`config.mk`:
```
export PLATFORM = asap7
export DESIGN_NAME = alu32_seq
export DESIGN_NICKNAME = d
export VERILOG_FILES = /design/src/rtl/alu32_seq.sv
export SDC_FILE = /design/constraint.sdc
export NUM_CORES = 1
export LEC_CHECK = 0
export ABC_AREA = 0
export BUFFER_PORTS_ARGS = -buffer_cell BUFx2_ASAP7_75t_R
export CAP_MARGIN = 20
export CORE_ASPECT_RATIO = 0.75
export CORE_MARGIN = 2.5
export CORE_UTILIZATION = 55
export CORNER = WC
export DETAILED_ROUTE_END_ITERATION = 6
export PLACE_DENSITY = 0.85
export SETUP_SLACK_MARGIN = 10.0
export SLEW_MARGIN = 20
export SYNTH_ARGS = -nofsm -noshare
export SYNTH_HDL_FRONTEND = slang
export SYNTH_SLANG_ARGS = --single-unit
export TNS_END_PERCENT = 50
```
`constraint.sdc`:
```
# times in ps, capacitances in fF
create_clock -name clk -period 425 [get_ports clk]
set_input_delay 21.25 -clock clk [delete_from_list [all_inputs] [get_ports clk]]
set_output_delay 21.25 -clock clk [all_outputs]
set_load 0.5 [all_outputs]
```
`src/rtl/alu32_seq.sv`:
```
// Command sequencer in front of a registered 32-bit ALU: owns an 8x32 register file,
// issues register-to-register ops, writes results back and returns them on a response channel.
module alu32_seq #(
  parameter int unsigned REG_AW = 3,
  parameter int unsigned DATA_W = 32
) (
  input  logic              clk,
  input  logic              reset,
  input  logic              cmd_valid,
  output logic              cmd_ready,
  input  logic [2:0]        cmd_op,
  input  logic [REG_AW-1:0] cmd_rs1,
  input  logic [REG_AW-1:0] cmd_rs2,
  input  logic [REG_AW-1:0] cmd_rd,
  input  logic              wr_en,
  input  logic [REG_AW-1:0] wr_addr,
  input  logic [DATA_W-1:0] wr_data,
  output logic              rsp_valid,
  input  logic              rsp_ready,
  output logic [DATA_W-1:0] rsp_data,
  output logic [REG_AW-1:0] rsp_rd,
  output logic [DATA_W-1:0] alu_a,
  output logic [DATA_W-1:0] alu_b,
  output logic [2:0]        alu_op,
  input  logic [DATA_W-1:0] alu_result,
  output logic              busy
);

  localparam int unsigned NumRegs = 2 ** REG_AW;

  typedef enum logic [1:0] {StIdle, StIssue, StCapture, StResp} state_e;

  state_e            state_q, state_d;
  logic [DATA_W-1:0] regs_q [NumRegs];
  logic [DATA_W-1:0] regs_d [NumRegs];
  logic [DATA_W-1:0] alu_a_q, alu_a_d;
  logic [DATA_W-1:0] alu_b_q, alu_b_d;
  logic [2:0]        alu_op_q, alu_op_d;
  logic [REG_AW-1:0] rd_q, rd_d;
  logic              rsp_valid_q, rsp_valid_d;
  logic [DATA_W-1:0] rsp_data_q, rsp_data_d;
  logic [REG_AW-1:0] rsp_rd_q, rsp_rd_d;

  always_comb begin
    state_d     = state_q;
    regs_d      = regs_q;
    alu_a_d     = alu_a_q;
    alu_b_d     = alu_b_q;
    alu_op_d    = alu_op_q;
    rd_d        = rd_q;
    rsp_valid_d = rsp_valid_q;
    rsp_data_d  = rsp_data_q;
    rsp_rd_d    = rsp_rd_q;

    if (wr_en) begin
      regs_d[wr_addr] = wr_data;
    end

    unique case (state_q)
      StIdle: begin
        if (cmd_valid) begin
          // Operands come from regs_q, so a same-cycle host write is not bypassed.
          alu_a_d  = regs_q[cmd_rs1];
          alu_b_d  = regs_q[cmd_rs2];
          alu_op_d = cmd_op;
          rd_d     = cmd_rd;
          state_d  = StIssue;
        end
      end
      StIssue: begin
        // NOP from the next cycle on keeps the ALU holding its freshly registered result.
        alu_op_d = 3'b000;
        state_d  = StCapture;
      end
      StCapture: begin
        // Assigned after the host write so the writeback wins on an address collision.
        regs_d[rd_q] = alu_result;
        rsp_data_d   = alu_result;
        rsp_rd_d     = rd_q;
        rsp_valid_d  = 1'b1;
        state_d      = StResp;
      end
      StResp: begin
        if (rsp_ready) begin
          rsp_valid_d = 1'b0;
          state_d     = StIdle;
        end
      end
      default: state_d = StIdle;
    endcase
  end

  always_ff @(posedge clk) begin
    if (reset) begin
      state_q     <= StIdle;
      alu_a_q     <= '0;
      alu_b_q     <= '0;
      alu_op_q    <= 3'b000;
      rd_q        <= '0;
      rsp_valid_q <= 1'b0;
      rsp_data_q  <= '0;
      rsp_rd_q    <= '0;
      for (int i = 0; i < NumRegs; i++) begin
        regs_q[i] <= '0;
      end
    end else begin
      state_q     <= state_d;
      alu_a_q     <= alu_a_d;
      alu_b_q     <= alu_b_d;
      alu_op_q    <= alu_op_d;
      rd_q        <= rd_d;
      rsp_valid_q <= rsp_valid_d;
      rsp_data_q  <= rsp_data_d;
      rsp_rd_q    <= rsp_rd_d;
      for (int i = 0; i < NumRegs; i++) begin
        regs_q[i] <= regs_d[i];
      end
    end
  end

  assign cmd_ready = (state_q == StIdle);
  assign busy      = (state_q != StIdle);
  assign alu_a     = alu_a_q;
  assign alu_b     = alu_b_q;
  assign alu_op    = alu_op_q;
  assign rsp_valid = rsp_valid_q;
  assign rsp_data  = rsp_data_q;
  assign rsp_rd    = rsp_rd_q;

endmodule

```
==> results of run 1 <==
## what timing repair did
action	in CTS	in global routing
setup buffers	4	1
gates cloned	2	1
endpoints found under the hold margin	171	6
gates resized for setup	19	44
pin swaps	2	8
hold buffers	121	1
setup endpoints to repair	44	281
## worst min-delay path: cells and delay by family
| kind | cells | cell delay, ps |
|---|---|---|
| and+or+nand+nor | 1 | 35 |
| AOI/OAI and AO/OA | 2 | 34 |
| buffers and inverters | 2 | 65 |
## stage by stage
step	hold WS (ps)	util (%)	std cells	area [µm²]
after floorplan	43.74	-	3303	365.7
after global placement	71.58	53.23	3178	345.7
after detailed placement	73.35	53.26	3180	346.0
after CTS	0.08271	56.24	3344	365.3
after global routing	0.1405	56.64	3351	367.9
final	1.113	56.64	3351	367.9
## cells in the mapped netlist
cell type    n  area, µm²
BUFx3       97      8.486
BUFx6f      53      7.727
OAI21x1      1     0.1166
BUFx2      478      34.85
AND3x1      34      2.974
INVx1      401      17.54
AO21x1     646      56.51
BUFx4f      12      1.400
BUFx12f      1     0.2624
NAND2x2      1     0.1458
AO222x2     64      11.20
NAND2x1    165      14.43
OR3x1        2     0.1750
OR5x1        1     0.1166
OR5x2        1     0.1312
AO32x1       1     0.1166
OA211x2    357      41.64
AND4x1     136      13.88
INVx2        2     0.1166
OA21x2       5     0.5103
OR2x2       96      8.398
INVx3        1    0.07290
INVx4        1    0.08748
DFFHQNx1   364      106.1
AND2x4       1     0.1458
AOI211x1    35      6.124
AND5x1      65      7.582
AOI21x1      2     0.2333
OR4x1        6     0.6124
NOR2x1     266      23.27
AND2x2       8     0.6998
## worst min-delay path by stage
stage	startpoint	to	slack [ps]	cells past startpoint
floorplan	rsp_ready	rsp_valid	44	2
global placement	rsp_ready	rsp_valid	72	3
detailed placement	rsp_ready	rsp_valid	73	3
CTS	wr_data[30]	regs_q[62]	0.08	5
global route	alu_result[31]	rsp_data[31]	0.1	4
finish	wr_data[30]	regs_q[62]	1	5
## logic make-up (layout without fill, tap and decap cells)
family | Yosys count | in the layout
AND/OR/NAND/NOR | 782 | 782
flip-flops | 364 | 364
AO/OA/AOI/OAI | 1111 | 1111
buffers and inverters | 1046 | 891
## cells in the final DEF (no fill, tap or decap), types with 34 or more instances in the layout
master and n:
AO21x1 646, AO222x2 64, OR2x2 96, AND3x1 34, NOR2x1 266, DFFHQNx1 362
AOI211x1 35, NAND2x1 165, OA211x2 357, AND5x1 64, INVx1 396, BUFx2 343
AND4x1 133, BUFx3 39
## layout make-up
cell class              instances  area (µm²)  share of cell area [%]
well taps                     203       5.919                   1.609
inverters                     405       18.01                   4.894
repair buffers                449       39.22                   10.66
clock buffers                  32       8.865                   2.410
clock inverters                 5      0.4811                  0.1308
multi-input cells            1893       189.2                   51.44
flip-flops and latches        364       106.2                   28.86
## layer usage
metal	track usage [%]	up-vias	routed length [µm]
M6	0	2	18
M2	28.79	15590	3233
M3	22.82	3364	4474
M1	-	10760	-
M4	6.405	325	2339
M7	0	-	0
M5	1.592	19	247
## power groups by stage
stage               Clock, mW  Combinational, mW  Sequential, mW
floorplan                   0              0.363           0.921
global route            0.660              0.451           0.899
CTS                     0.639              0.423           0.898
global placement            0              0.399           0.924
detailed placement          0              0.402           0.925
finish                  0.645              0.435           0.897
## state kept, by name, indices dropped and copies added, names as in the netlist
| register | flops |
|---|---|
| rd_q | 3 |
| rsp_rd | 3 |
| regs_q | 256 |
| alu_op | 3 |
| rsp_valid | 1 |
| alu_b | 32 |
| alu_a | 32 |
| state_q | 2 |
| rsp_data | 32 |
==> flow_metrics.py, run 1 <==
metrics = {
    "setup_path": {
        "startpoint": "state_q[0]",
        "r2r_cells": 6,
        "r2r_end": "regs_q[76]",
        "cp_max_fo": 59,
        "r2r-start": "state_q[1]",
        "cp_top_family": "flip-flops",
        "required_ps": 404,
        "cp_num_buf_inv": 3,
        "endpoint": "cmd_ready",
        "arrival_ps": 396,
        "critPathSlowestCell": "DFFHQNx2",
        "end_kind": "output port",
        "startpoint_type": "flop",
        "rrSetupSlack_ps": 8,
        "path_class": "flop to output port",
        "path_depth": 4,
        "path_cells": "NAND2x2 > INVx4 > BUFx16f > BUFx6f",
        "slowest_delay_ps": 107,
    },
    "synth": {
        "yosys.area_share.simple_pct": 19.84,
        "synth_comb_area_leader": "compound AO/OA/AOI/OAI gates",
        "synth_xor_area_share_pct": 0,
        "syn_area_um2": 365.7,
        "syn-num-nets": 3387,
        "synth-compound-area-share_pct": 31.84,
        "synthCells": 3303,
        "ys_ff_latch": 364,
        "yosys_warnings": 1,
        "synth_seq_area_share_pct": 29.02,
        "synth_area_per_cell_um2": 0.1107,
        "synth.distinct_cells": 31,
        "synth_fa_ha_area_share_pct": 0,
    },
    "power_and_ir_drop": {
        "finalPower_mw": 1.978,
        "power_frac_seq_pct": 45.4,
        "power.switching_mw": 0.5523,
        "power_leakage_nw": 5039,
        "comb_power_share_pct": 22.0,
        "peakVddDrop_uv": 2727,
        "intPower_mw": 1.420,
        "swShare_pct": 27.93,
        "power.density_nw_per_um2": 5375,
        "clockPowerShare_pct": 32.6,
    },
    "sta": {
        "fin_worst_skew_ps": 13.34,
        "max_freq_mhz": 2397,
        "worst_slack_ps": 7.786,
        "grt_setup_unrepaired": "true",
        "period_share_pct": 98.17,
        "hold_viol": 0,
        "fin_tns_setup_ps": 0,
        "setup_viol": 0,
        "maxSlewHeadroom_pct": 19.59,
        "maxSlewViolCount": 0,
        "worst_pin_slew_ps": 257.3,
        "fin_crit_ps": 417.2,
    },
    "die": {
        "ios": 189,
        "row_count": 81,
        "die_w_um": 34.77,
        "dieArea_um2": 950.4,
        "die_h_um": 27.33,
        "start_util_pct": 56.30,
        "core_area_um2": 649.5,
    },
    "final_layout": {
        "nFillCells": 3166,
        "diodes": 0,
        "final_nets": 3218,
        "synthToLayoutAreaGrowth_pct": 0.6019,
        "drive_above_1_share_pct": 32.85,
    },
    "global_routing": {
        "grt_max_degree": 60,
        "grt_pass1_vias": 25060,
        "overflow": 0,
        "grt_pass1_wl_um": 14810,
        "grt_usage_pct": 12.22,
    },
    "routing": {
        "ant_nets": 0,
        "drt_iter0_markers": 1031,
        "wire_per_inst_um": 3.078,
        "via_per_inst": 8.968,
        "wl_um": 10310,
        "vias": 30050,
        "drc_errors": 0,
        "drtPass1Iterations": 4,
    },
    "min_path": {
        "hold_path_class": "input pin to flop",
    },
    "clocking": {
        "numCtsBuffers": 21,
        "cts_max_level": 1,
        "cts_root_buf": "BUFx8",
        "cts_buffer_depth": 3,
        "cts.clk_slew.worst_paths_ps": 26,
        "clk_latency_ps": 134,
        "cts_sinks": 364,
        "cts_tree": "done",
    },
    "placed_design": {
        "hpwl_um": 6663,
        "portBuffers": 188,
        "gp_congestion": 0.5944,
        "dp_slack_ps": 9.365,
    },
    "status": {
        "run_status": "finished, final reports clean",
    },
    "flow_run": {
        "drv_cap": 0,
    },
}
Note: power is estimated with default switching activity, not from simulation.
==> run 2, diff against run 1 <==
--- a/config.mk
+++ b/config.mk
@@ -13,6 +13,7 @@
 export CORE_UTILIZATION = 55
 export CORNER = WC
 export DETAILED_ROUTE_END_ITERATION = 6
+export MAX_ROUTING_LAYER = M5
 export PLACE_DENSITY = 0.85
 export SETUP_SLACK_MARGIN = 10.0
 export SLEW_MARGIN = 20
==> run 2 against run 1 <==
Against the previous run:
- clock power is essentially flat
- clock skew up 1.3 ps
- die area stayed put
- combinational power down 1%
- global-route usage increased by 3.6 points
- via count fell by 1.5%
- worst setup slack lost 2.8 ps
- critical path depth rose by 2
- largest power group unchanged
==> flow_metrics.py, run 2 (same netlist as run 1, synthesis figures left out) <==
metrics = {
    "placed_design": {
        "placed_cell_area_um2": 345.6,
        "dp_slack_ps": 20.15,
        "dp.cells": 3173,
        "hpwl_um": 6561,
        "gp_congestion": 0.6575,
        "portBuffers": 188,
    },
    "routing": {
        "via_per_inst": 8.830,
        "routedLengthm2_um": 3246,
        "drc_errors": 0,
        "vias": 29600,
        "m4RoutedLength_um": 2282,
        "wl_um": 10180,
        "drt_iter0_markers": 980,
        "wire_per_inst_um": 3.037,
        "wl_m3_um": 4389,
        "drtPass1Iterations": 7,
        "ant_nets": 0,
        "highest_layer": "M5",
    },
    "setup_path": {
        "cp_top_family": "buffers and inverters",
        "critPathSlowestCell": "DFFHQNx2",
        "slowest_delay_ps": 96,
        "cp_num_buf_inv": 3,
        "startpoint_type": "flop",
        "required_ps": 545,
        "arrival_ps": 540,
        "cp_max_fo": 40,
        "end_kind": "flop",
        "path_cells": "BUFx6f > BUFx3 > AND5x1 > BUFx10 > NAND2x1 > OA211x2",
        "path_class": "flop to flop",
    },
    "power_and_ir_drop": {
        "comb_power_share_pct": 21.8,
        "finalPower_mw": 1.972,
        "peakVddDrop_uv": 3178,
        "power_leakage_nw": 4965,
        "power_frac_seq_pct": 45.5,
        "swShare_pct": 27.95,
        "intPower_mw": 1.416,
        "clockPowerShare_pct": 32.7,
        "power.density_nw_per_um2": 5383,
        "power.switching_mw": 0.5511,
    },
    "clocking": {
        "cts_tree": "done",
        "cts_sinks": 364,
        "cts_root_buf": "BUFx8",
        "cts.clk_slew.worst_paths_ps": 24,
        "cts_max_level": 1,
        "cts_buffer_depth": 3,
        "clk_latency_ps": 137,
        "numCtsBuffers": 22,
    },
    "status": {
        "run_status": "finished, final reports clean",
    },
    "sta": {
        "maxSlewHeadroom_pct": 18.15,
        "hold_viol": 0,
        "grt_setup_unrepaired": "true",
        "max_freq_mhz": 2381,
        "worst_slack_ps": 5.020,
        "fin_crit_ps": 420.0,
        "maxSlewViolCount": 0,
        "worst_pin_slew_ps": 261.9,
        "period_share_pct": 98.82,
        "setup_viol": 0,
        "fin_worst_skew_ps": 14.62,
    },
    "final_layout": {
        "final_cell_mix": "AO21x1 (646), INVx1 (396), DFFHQNx1 (362)",
        "regMostFlops": "regs_q",
        "design_area_um2": 366.3,
        "synthToLayoutAreaGrowth_pct": 0.1515,
        "layout_commonest_cell": "AO21x1",
        "nFillCells": 3204,
        "final_nets": 3218,
        "fin_cells": 3352,
        "diodes": 0,
        "largest_register_ffs": 256,
        "drive_above_1_share_pct": 32.80,
    },
    "global_routing": {
        "grt_usage_pct": 15.81,
        "grt_pass1_vias": 24920,
        "overflow": 0,
        "grt_max_degree": 82,
        "grt_pass1_wl_um": 14750,
    },
    "min_path": {
        "hold_path_class": "input pin to flop",
    },
    "die": {
        "ios": 189,
        "core_area_um2": 649.5,
        "start_util_pct": 56.30,
        "dieArea_um2": 950.4,
        "die_w_um": 34.77,
        "die_h_um": 27.33,
        "row_count": 81,
    },
    "flow_run": {
        "drv_cap": 0,
    },
}
## run 2: repair_timing
item	CTS	global route
hold endpoints to repair	175	3
endpoints found under the setup margin	1	244
setup buffers	2	0
cloned	0	1
hold buffers	135	2
gates resized for setup	9	28
## run 2: tightest hold or removal path: cells and delay by family
family	cells	cell delay [ps]
buffers and inverters	2	51
AO/OA/AOI/OAI	1	31
AND/OR/NAND/NOR	1	30
## run 2: area by class of cell
class / count / area [µm²] / share of cell area, %
multi-input combinational: 1893 / 189.0 / 51.62
sequential: 364 / 106.2 / 28.99
timing repair buffer: 448 / 37.53 / 10.25
inverter: 405 / 17.98 / 4.908
clock buffer: 35 / 9.010 / 2.460
tap: 203 / 5.919 / 1.616
clock inverter: 4 / 0.5978 / 0.1632
## run 2: final timing paths
path	slack, ps	endpoint	from	cells past startpoint
max reg2reg	5	regs_q[210]	state_q[0]	6
min reg2reg	113	regs_q[0]	regs_q[0]	2
min	3	regs_q[155]	alu_result[27]	4
max	5	regs_q[210]	state_q[0]	6
## run 2: routing by layer
metal / up-vias / track usage [%]
M1: 10760 / -
M2: 15320 / 28.93
M3: 3249 / 22.65
M4: 273 / 6.027
M5: 0 / 1.592
M6: 0 / -
M7: - / -
## run 2: stage by stage
stage / util, % / TNS (ps) / hold slack (ps)
floorplan: - / 0 / 43.74
global placement: 53.21 / 0 / 73.10
detailed placement: 53.21 / 0 / 73.18
CTS: 56.26 / 0 / 0.3145
global route: 56.39 / -0.03159 / 0.8485
finish: 56.39 / 0 / 3.018
## run 2: power groups by stage
| stage | clock [mW] | combinational [mW] | sequential (mW) |
|---|---|---|---|
| 3_5_place_dp | 0 | 0.401 | 0.925 |
| 2_1_floorplan | 0 | 0.363 | 0.921 |
| 3_3_place_gp | 0 | 0.398 | 0.924 |
| 5_1_grt | 0.661 | 0.446 | 0.900 |
| 4_1_cts | 0.637 | 0.422 | 0.898 |
| 6_report | 0.644 | 0.430 | 0.898 |
